`config.mk`:
```
export PLATFORM = ihp-sg13g2
export DESIGN_NAME = stream_mux4
export DESIGN_NICKNAME = d
export VERILOG_FILES = /design/src/rtl/stream_mux4.sv
export SDC_FILE = /design/constraint.sdc
export NUM_CORES = 1
export LEC_CHECK = 0
export BUFFER_PORTS_ARGS = -buffer_cell sg13g2_buf_2
export CAP_MARGIN = 20
export CORE_AREA = 22 22 85 88
export CTS_CLUSTER_DIAMETER = 40
export DETAILED_ROUTE_END_ITERATION = 7
export DIE_AREA = 0 0 107 110
export GPL_TIMING_DRIVEN = 1
export PLACE_DENSITY = 0.85
export SKIP_CTS_REPAIR_TIMING = 1
export SYNTH_ARGS = -nofsm -noshare
export SYNTH_HDL_FRONTEND = slang
export SYNTH_SLANG_ARGS = --single-unit
```
`constraint.sdc`:
```
create_clock -name clk -period 2 [get_ports clk]
set_clock_uncertainty 0.1 [all_clocks]
set_input_delay 0.5 -clock clk [delete_from_list [all_inputs] [get_ports clk]]
set_output_delay 0.5 -clock clk [all_outputs]
set_load 0.02 [all_outputs]
```
`src/rtl/stream_mux4.sv`:
```
// stream_mux4: merges four valid/ready producer channels onto a single
// registered output stream. Each output word is tagged with its source
// channel index so a downstream demultiplexer can route it back out.
//
// Arbitration is round-robin (lock=0) or pinned to channel `select` (lock=1).
// The output is a one-entry register that reloads in the same cycle it is
// drained, which gives one word per cycle while out_ready stays high.
//
// Ports:
//   clk, reset              rising-edge clock, synchronous active-high reset
//   in_data0..in_data3      per-channel data
//   in_valid[3:0]           per-channel word available
//   in_ready[3:0]           per-channel word accepted this cycle (one-hot or 0)
//   lock, select            pin arbitration to channel `select` when lock=1
//   out_data, out_sel       registered word and its source channel
//   out_valid, out_ready    output handshake
//   xfer_count              completed output handshakes, wraps at 2^CNT_W
module stream_mux4 #(
  parameter int WIDTH = 4,
  parameter int CNT_W = 8
) (
  input  logic             clk,
  input  logic             reset,
  input  logic [WIDTH-1:0] in_data0,
  input  logic [WIDTH-1:0] in_data1,
  input  logic [WIDTH-1:0] in_data2,
  input  logic [WIDTH-1:0] in_data3,
  input  logic [3:0]       in_valid,
  output logic [3:0]       in_ready,
  input  logic             lock,
  input  logic [1:0]       select,
  output logic [WIDTH-1:0] out_data,
  output logic [1:0]       out_sel,
  output logic             out_valid,
  input  logic             out_ready,
  output logic [CNT_W-1:0] xfer_count
);

  logic [1:0]       ptr;
  logic             load;
  logic             grant_any;
  logic [1:0]       grant_idx;
  logic [1:0]       cand;
  logic [3:0]       grant;
  logic [WIDTH-1:0] grant_data;
  logic             out_xfer;

  // The output register can accept a new word when it is empty or being
  // drained this very cycle.
  assign load     = !out_valid || out_ready;
  assign out_xfer = out_valid && out_ready;

  always_comb begin
    grant_any = 1'b0;
    grant_idx = 2'd0;
    cand      = 2'd0;
    grant     = 4'b0000;
    if (load && !reset) begin
      if (lock) begin
        if (in_valid[select]) begin
          grant_any = 1'b1;
          grant_idx = select;
        end
      end else begin
        // Scan ptr, ptr+1, ... with natural 2-bit wrap; first valid wins.
        for (int k = 0; k < 4; k++) begin
          cand = ptr + 2'(k);
          if (!grant_any && in_valid[cand]) begin
            grant_any = 1'b1;
            grant_idx = cand;
          end
        end
      end
    end
    if (grant_any) begin
      grant[grant_idx] = 1'b1;
    end
  end

  assign in_ready = grant;

  always_comb begin
    grant_data = in_data0;
    case (grant_idx)
      2'd0:    grant_data = in_data0;
      2'd1:    grant_data = in_data1;
      2'd2:    grant_data = in_data2;
      default: grant_data = in_data3;
    endcase
  end

  always_ff @(posedge clk) begin
    if (reset) begin
      out_valid  <= 1'b0;
      out_data   <= '0;
      out_sel    <= 2'd0;
      xfer_count <= '0;
      ptr        <= 2'd0;
    end else begin
      if (out_xfer) begin
        xfer_count <= xfer_count + CNT_W'(1);
      end
      if (grant_any) begin
        out_data  <= grant_data;
        out_sel   <= grant_idx;
        out_valid <= 1'b1;
        // A pinned transfer must not disturb the round-robin position.
        if (!lock) begin
          ptr <= grant_idx + 2'd1;
        end
      end else if (out_xfer) begin
        out_valid <= 1'b0;
      end
    end
  end

endmodule

```
==> results of run 1 <==
[per-stage QoR]
step	instances	hold WS (ns)	setup TNS, ns	util	area (um2)
3_3_place_gp	170	0.2027	0	0.5936	2399
5_1_grt	179	0.2405	-0.03567	0.6224	2515
6_report	179	0.2228	0	0.6224	2515
2_1_floorplan	123	0.2522	0	-	1983
3_5_place_dp	170	0.2091	0	0.5936	2399
4_1_cts	178	0.2276	0	0.6089	2460
[report_power, final]
part,internal (mW),switching [mW],total (mW)
logic,0.0830,0.0705,0.154
clock network,0.0542,0.0800,0.134
registers,0.486,0.0104,0.496
total,0.623,0.161,0.784
[critical path: cells and delay by family]
family | cells | cell delay [ns]
muxes | 1 | 0.14
and+or+nand+nor | 2 | 0.25
AOI/OAI and AO/OA | 2 | 0.18
buffers and inverters | 3 | 0.25
[worst paths after layout]
kind | start | slack, ns | to
max | select[0] | 0.07 | in_ready[1]
min | out_sel[1]$_SDFFE_PP0P_ | 0.22 | out_sel[1]$_SDFFE_PP0P_
max reg2reg | ptr[1]$_SDFFE_PP0P_ | 0.48 | out_data[2]$_SDFFE_PP0P_
min reg2reg | out_sel[1]$_SDFFE_PP0P_ | 0.22 | out_sel[1]$_SDFFE_PP0P_
[flip-flops by register name, indices dropped and copies added (netlist names)]
| register | flops |
|---|---|
| out_data | 4 |
| out_sel | 2 |
| out_valid | 1 |
| ptr | 2 |
| xfer_count | 8 |
[logic make-up after synthesis]
kind of cell | synth area share
other cells | 0.003887
xor+xnor | 0.06997
simple gates | 0.2021
compound gates | 0.08745
buf+inv | 0.03110
flops | 0.4461
mux | 0.1594
[layout make-up]
cell class | instances | area, um2 | share of cell area
inverter | 4 | 21.77 | 0.008658
tie | 17 | 123.4 | 0.04906
clock buffer | 5 | 45.36 | 0.01804
timing repair buffer | 52 | 484.4 | 0.1926
clock inverter | 3 | 16.33 | 0.006494
sequential | 17 | 832.8 | 0.3312
multi-input combinational | 81 | 990.7 | 0.3939
[Yosys cell counts (all sizes together) (2+ instances only)]
cell type,n
nand2,5
dfrbpq,17
o21ai,5
xor2,6
nor2b,11
buf,4
a21o,3
nor4,2
nand2b,2
inv,4
xnor2,3
and2,5
nand3,2
mux4,4
nor2,13
mux2,8
a21oi,6
[placed cells by master, fill, tap and decap left out]
cell type and count:
nor4_1 1, mux4_1 4, nor3_1 1, buf_8 1, a22oi_1 1, inv_1 7
nor2b_1 8, and2_1 5, xnor2_1 3, or2_1 1, buf_2 47, nand2b_1 2
o21ai_1 5, a21oi_1 6, a221oi_1 1, nand4_1 1, dfrbpq_1 17, a21o_1 3
mux2_1 8, nand3_1 2, buf_1 7, nor2b_2 3, and4_1 1, buf_4 2
tiehi 17, nor2_1 13, nand2_1 5, nor4_2 1, xor2_1 6
[layer usage]
| layer | wire (um) | vias up | part of all wire | GRT usage |
|---|---|---|---|---|
| Metal1 | - | 510 | - | - |
| Metal2 | 2033 | 395 | 0.48 | 0.1270 |
| Metal3 | 2012 | 34 | 0.48 | 0.09045 |
| Metal4 | 173 | 0 | 0.041 | 0 |
| Metal5 | 0 | - | 0 | 0 |
==> results.cfg, run 1 <==
[status]
outcome = finished, final reports clean

[grt]
antenna_found_initial = 0
grt_pass1_vias = 1027
grt_max_degree = 9
overflow = 0
grt_pass1_wl_um = 6544
grt_util_all_layers = 0.05346

[worst_setup_path]
end_kind = output port
r2r_cells = 6
crit_path_max_incr_delay_ns = 0.14
required_ns = 1.40
crit_type = input pin to output port
cp.arrival_ns = 1.33
start_kind = input pin
path_cells = buf_2 > mux2_1 > a22oi_1 > buf_1 > a21oi_1 > and2_1 > nor2b_2 > buf_8
cp_slowest_cell = mux2_1
critPathMaxFanout = 3

[sta]
min_period_over_period = 0.9663
fin_crit_ns = 1.933
finalSetupViolations = 0
tightest_slew_ns = 0.2160
finalMaxSlewViolations = 0
relSlewSlack = 0.9138
rsz0062_at_grt = true
max_freq_ghz = 0.5175
drv_fanout = 0
hold_viol = 0
worst_slack_ns = 0.06746

[detailed_routing]
wire_per_inst_um = 23.58
ant_nets = 0
first_pass_iters = 4
vias = 939
routed_wl_um = 4220
drcViolationCount = 0
viasPerCell = 5.246
drt_iter0_markers = 72

[clock_tree]
cts_tree = built
cts_sinks = 17
cts_root_buf = buf_2
htreeDepth = 2
clk_latency_ns = 0.19
cts_buffers = 5
clk_path_buf_depth = 2
clkTransAtPathRegs_ns = 0.06

[power]
total_power_uw = 784.2
vdd.ir_drop.worst_mv = 2.252
p_leak_nw = 108.5
power_density_mw_per_mm2 = 311.8

[cells_and_area]
areaGrowthSynthToFinish_pct = 34.69
fin_nets = 204
n_fill_cell = 214
antennaDiodeCount = 0
layout-drive-gt1-share = 0.3017

[logic_synthesis]
avgSynthCellArea_um2 = 17.45
synth-main-ff-cell = dfrbpq_1
synth_cells = 107
synth_area_mm2 = 0.001867
synth_top_area_share = 0.4461
yosysTopAreaCell = dfrbpq_1
yosys-top-cells-area = dfrbpq_1 45%, mux4_1 8.2%, mux2_1 7.8%, nor2b_1 5.3%, nor2_1 5.1%
ys_ff_latch = 17
ys_seq_area_frac = 0.4461
synth_cell_types = 25
yosysWarnings = 1

[floorplan]
core_mm2 = 0.004041
rows = 17
die_w_um = 107
die_h_um = 110
io-pin-count = 45
well_tap_count = 0
die_area_mm2 = 0.01177
initial_core_util = 0.4621

[min_path]
hold_depth = 1
hp-class = flop to flop

[placed_design]
numPortBuffers = 44
dp_hpwl_um = 3472
gp_congestion = 0.6215
post-place-ws_ns = 0.02391

[run]
cap_violations = 0
Note: power is estimated with default switching activity, not from simulation.
==> run 2, diff against run 1 <==
- CORE_AREA: 22 22 85 88 -> not set
- CORE_MARGIN: not set -> 22
- CORE_UTILIZATION: not set -> 40
- DIE_AREA: 0 0 107 110 -> not set
- PLACE_DENSITY: 0.85 -> 0.74
==> results.cfg, run 2 (synthesis gave the netlist of run 1 again) <==
[power]
vdd.ir_drop.worst_mv = 2.052
total_power_uw = 784.3
power_density_mw_per_mm2 = 309.0
p_leak_nw = 128.2

[clock_tree]
cts_sinks = 17
htreeDepth = 2
cts_root_buf = buf_2
cts_buffers = 5
clk_path_buf_depth = 2
clkTransAtPathRegs_ns = 0.06
clk_latency_ns = 0.18
cts_tree = built

[detailed_routing]
drcViolationCount = 0
first_pass_iters = 4
ant_nets = 0
vias = 942
wire_per_inst_um = 22.66
wl_metal3_um = 2003
metal2_length_um = 1982
drt_iter0_markers = 63
viasPerCell = 5.233
routed_wl_um = 4079
wl_metal4_um = 93

[grt]
grt_util_all_layers = 0.04541
antenna_found_initial = 0
grt_pass1_vias = 1021
overflow = 0
grt_pass1_wl_um = 6134
grt_max_degree = 8

[placed_design]
placed_cell_area_mm2 = 0.002399
numPortBuffers = 44
dp_hpwl_um = 3399
gp_congestion = 0.6159

[cells_and_area]
antennaDiodeCount = 0
layout_commonest_cell = buf_2
fin_nets = 205
largest_register_ffs = 8
regMostFlops = xfer_count
n_fill_cell = 245
largestRegisters = xfer_count: 8 flops, out_data: 4 flops
layout-drive-gt1-share = 0.3056
final_util = 0.5795
areaGrowthSynthToFinish_pct = 35.96
final_cell_mix = 47 x buf_2, 17 x dfrbpq_1, 17 x tiehi, 13 x nor2_1
final_area_mm2 = 0.002538

[worst_setup_path]
critPathMaxFanout = 5
crit_type = input pin to output port
cp.arrival_ns = 1.34
required_ns = 1.40
end_kind = output port
start_kind = input pin

[floorplan]
well_tap_count = 0
core_mm2 = 0.004380
initial_core_util = 0.4263
io-pin-count = 45
rows = 17
die_w_um = 112.3
die_area_mm2 = 0.01262
die_h_um = 112.3

[sta]
setup-tns-final_ns = 0
min_period_over_period = 0.9719
finalSetupViolations = 0
tightest_slew_ns = 0.2496
max_freq_ghz = 0.5144
relSlewSlack = 0.9005
drv_fanout = 0
fin_crit_ns = 1.944
hold_viol = 0
worst_hold_slack_ns = 0.2191
finalMaxSlewViolations = 0

[min_path]
hp-class = flop to flop

[run]
cap_violations = 0

[status]
outcome = finished, final reports clean
==> run 2: through the flow <==
stage | cells | setup slack [ns]
2_1_floorplan | 123 | 0.03405
3_3_place_gp | 170 | 0.06866
3_5_place_dp | 170 | 0.03103
4_1_cts | 178 | 0.03119
5_1_grt | 180 | -0.01786
6_report | 180 | 0.05614
==> run 2: final cells by class <==
type,count,area (um2),share of cell area
sequential,17,832.8,0.3281
inverter,4,21.77,0.008578
timing repair buffer,53,508.0,0.2001
tie,17,123.4,0.04861
clock inverter,3,16.33,0.006433
multi-input combinational,81,990.7,0.3903
clock buffer,5,45.36,0.01787
==> run 2: path summary, 6_finish.rpt <==
path / depth (start not counted) / slack [ns] / end / startpoint
worst max-delay path: 8 / 0.06 / in_ready[2] / in_valid[0]
worst min-delay path: 1 / 0.22 / out_sel[0]$_SDFFE_PP0P_ / out_sel[0]$_SDFFE_PP0P_
worst max register to register: 8 / 0.43 / out_data[0]$_SDFFE_PP0P_ / ptr[0]$_SDFFE_PP0P_
worst min register to register: 1 / 0.22 / out_sel[0]$_SDFFE_PP0P_ / out_sel[0]$_SDFFE_PP0P_
==> run 2: metal layers <==
metal	global-route usage	part of all wire
Metal5	0	0
Metal3	0.07870	0.49
Metal2	0.1063	0.49
Metal4	0	0.023
==> run 2: critical path: stages <==
cell and delay, ns:
buf_2 0.08, and2_1 0.09, o21ai_1 0.09, a21oi_1 0.08
o21ai_1 0.12, nor2b_2 0.15, nor2b_1 0.12, buf_2 0.11
==> run 2: power by group <==
group | internal, mW | total (mW) | switching (mW)
combinational | 0.0857 | 0.156 | 0.0703
clock | 0.0542 | 0.133 | 0.0784
sequential | 0.486 | 0.496 | 0.00964
==> run 3, diff against run 2 <==
- clock period: 2 -> 2.06 ns (I/O delays scaled with it)
==> results.cfg, run 3 (synthesis gave the netlist of run 1 again) <==
[status]
outcome = finished, final reports clean

[detailed_routing]
first_pass_iters = 4
wire_per_inst_um = 23.06
routed_wl_um = 4150
viasPerCell = 5.167
drcViolationCount = 0
vias = 930
drt_iter0_markers = 48
ant_nets = 0

[sta]
setup-tns-final_ns = 0
tightest_slew_ns = 0.2155
worst_hold_slack_ns = 0.2243
worst_slack_ns = 0.03529
finalSetupViolations = 0
max_freq_ghz = 0.4939
rsz0062_at_grt = true
relSlewSlack = 0.9141
fin_crit_ns = 2.025
hold_viol = 0
drv_fanout = 0
min_period_over_period = 0.9829
finalMaxSlewViolations = 0

[clock_tree]
clk_path_buf_depth = 2
cts_buffers = 5
cts_tree = built
htreeDepth = 2
cts_root_buf = buf_2
clkTransAtPathRegs_ns = 0.06
clk_latency_ns = 0.20
cts_sinks = 17

[cells_and_area]
antennaDiodeCount = 0
largest_register_ffs = 8
final_area_mm2 = 0.002491
regMostFlops = xfer_count
fin_cells = 180
final_util = 0.5688
layout-drive-gt1-share = 0.2944
layout_commonest_cell = buf_2
fin_nets = 205
largestRegisters = xfer_count: 8 flops, out_data: 4 flops
areaGrowthSynthToFinish_pct = 33.43
final_cell_mix = 50 x buf_2, 17 x dfrbpq_1, 17 x tiehi, 13 x nor2_1, 10 x nor2b_1

[worst_setup_path]
required_ns = 1.44
start_kind = input pin
crit_type = input pin to output port
end_kind = output port
cp.arrival_ns = 1.41
critPathMaxFanout = 5

[floorplan]
rows = 17
core_mm2 = 0.004380
die_h_um = 112.3
io-pin-count = 45
die_area_mm2 = 0.01262
well_tap_count = 0
die_w_um = 112.3
initial_core_util = 0.4263

[power]
p_leak_nw = 130.5
total_power_uw = 760.7
vdd.ir_drop.worst_mv = 2.717
power_density_mw_per_mm2 = 305.4

[placed_design]
gp_congestion = 0.6188
numPortBuffers = 44
post-place-ws_ns = 0.04141
place_inst = 169
dp_hpwl_um = 3463
placed_cell_area_mm2 = 0.002391

[grt]
grt_pass1_wl_um = 6314
grt_pass1_vias = 972
grt_max_degree = 9
grt_util_all_layers = 0.04682
overflow = 0
antenna_found_initial = 0

[run]
cap_violations = 0

[min_path]
hp-class = flop to flop
-- run 3: cell count changes in the layout (fill, tap and decap cells not counted) --
cell and change:
buf_4 -2, nor2b_2 -2, a21o_2 +1, buf_8 -2, buf_1 +1, a21o_1 -1, buf_2 +3, nor2b_1 +2
-- run 3: cell type report --
class / count / area (um2)
inverter: 4 / 21.77
sequential: 17 / 832.8
tie: 17 / 123.4
fill: 242 / 1889
clock inverter: 3 / 16.33
multi-input combinational: 81 / 985.2
timing repair buffer: 53 / 466.3
clock buffer: 5 / 45.36
-- run 3: worst max-delay path: stages --
cell and delay [ns]:
buf_2 0.08, and2_1 0.09, o21ai_1 0.09, a21oi_1 0.08
o21ai_1 0.14, nor2b_2 0.17, nor2b_1 0.13, buf_2 0.11
-- run 3: metal layers --
layer	vias to the layer above	part of all wire	wire, um	track usage
Metal4	0	0.011	44	0
Metal3	14	0.49	2018	0.08043
Metal1	516	-	-	-
Metal5	-	0	0	0
Metal2	400	0.50	2087	0.1105
-- run 3: where the power goes --
part	total, mW	internal [mW]	switching [mW]
combinational	0.147	0.0791	0.0674
sequential	0.482	0.472	0.0101
clock	0.132	0.0526	0.0797
total	0.761	0.603	0.157
-- run 3: final timing paths --
kind                                         startpoint                       end  slack (ns)  cells past startpoint
worst min-delay path            out_sel[0]$_SDFFE_PP0P_   out_sel[0]$_SDFFE_PP0P_        0.22                      1
worst max register to register      ptr[1]$_SDFFE_PP0P_  out_data[0]$_SDFFE_PP0P_        0.47                      7
worst min register to register  out_sel[0]$_SDFFE_PP0P_   out_sel[0]$_SDFFE_PP0P_        0.22                      1
worst max-delay path                        in_valid[0]               in_ready[2]        0.04                      8
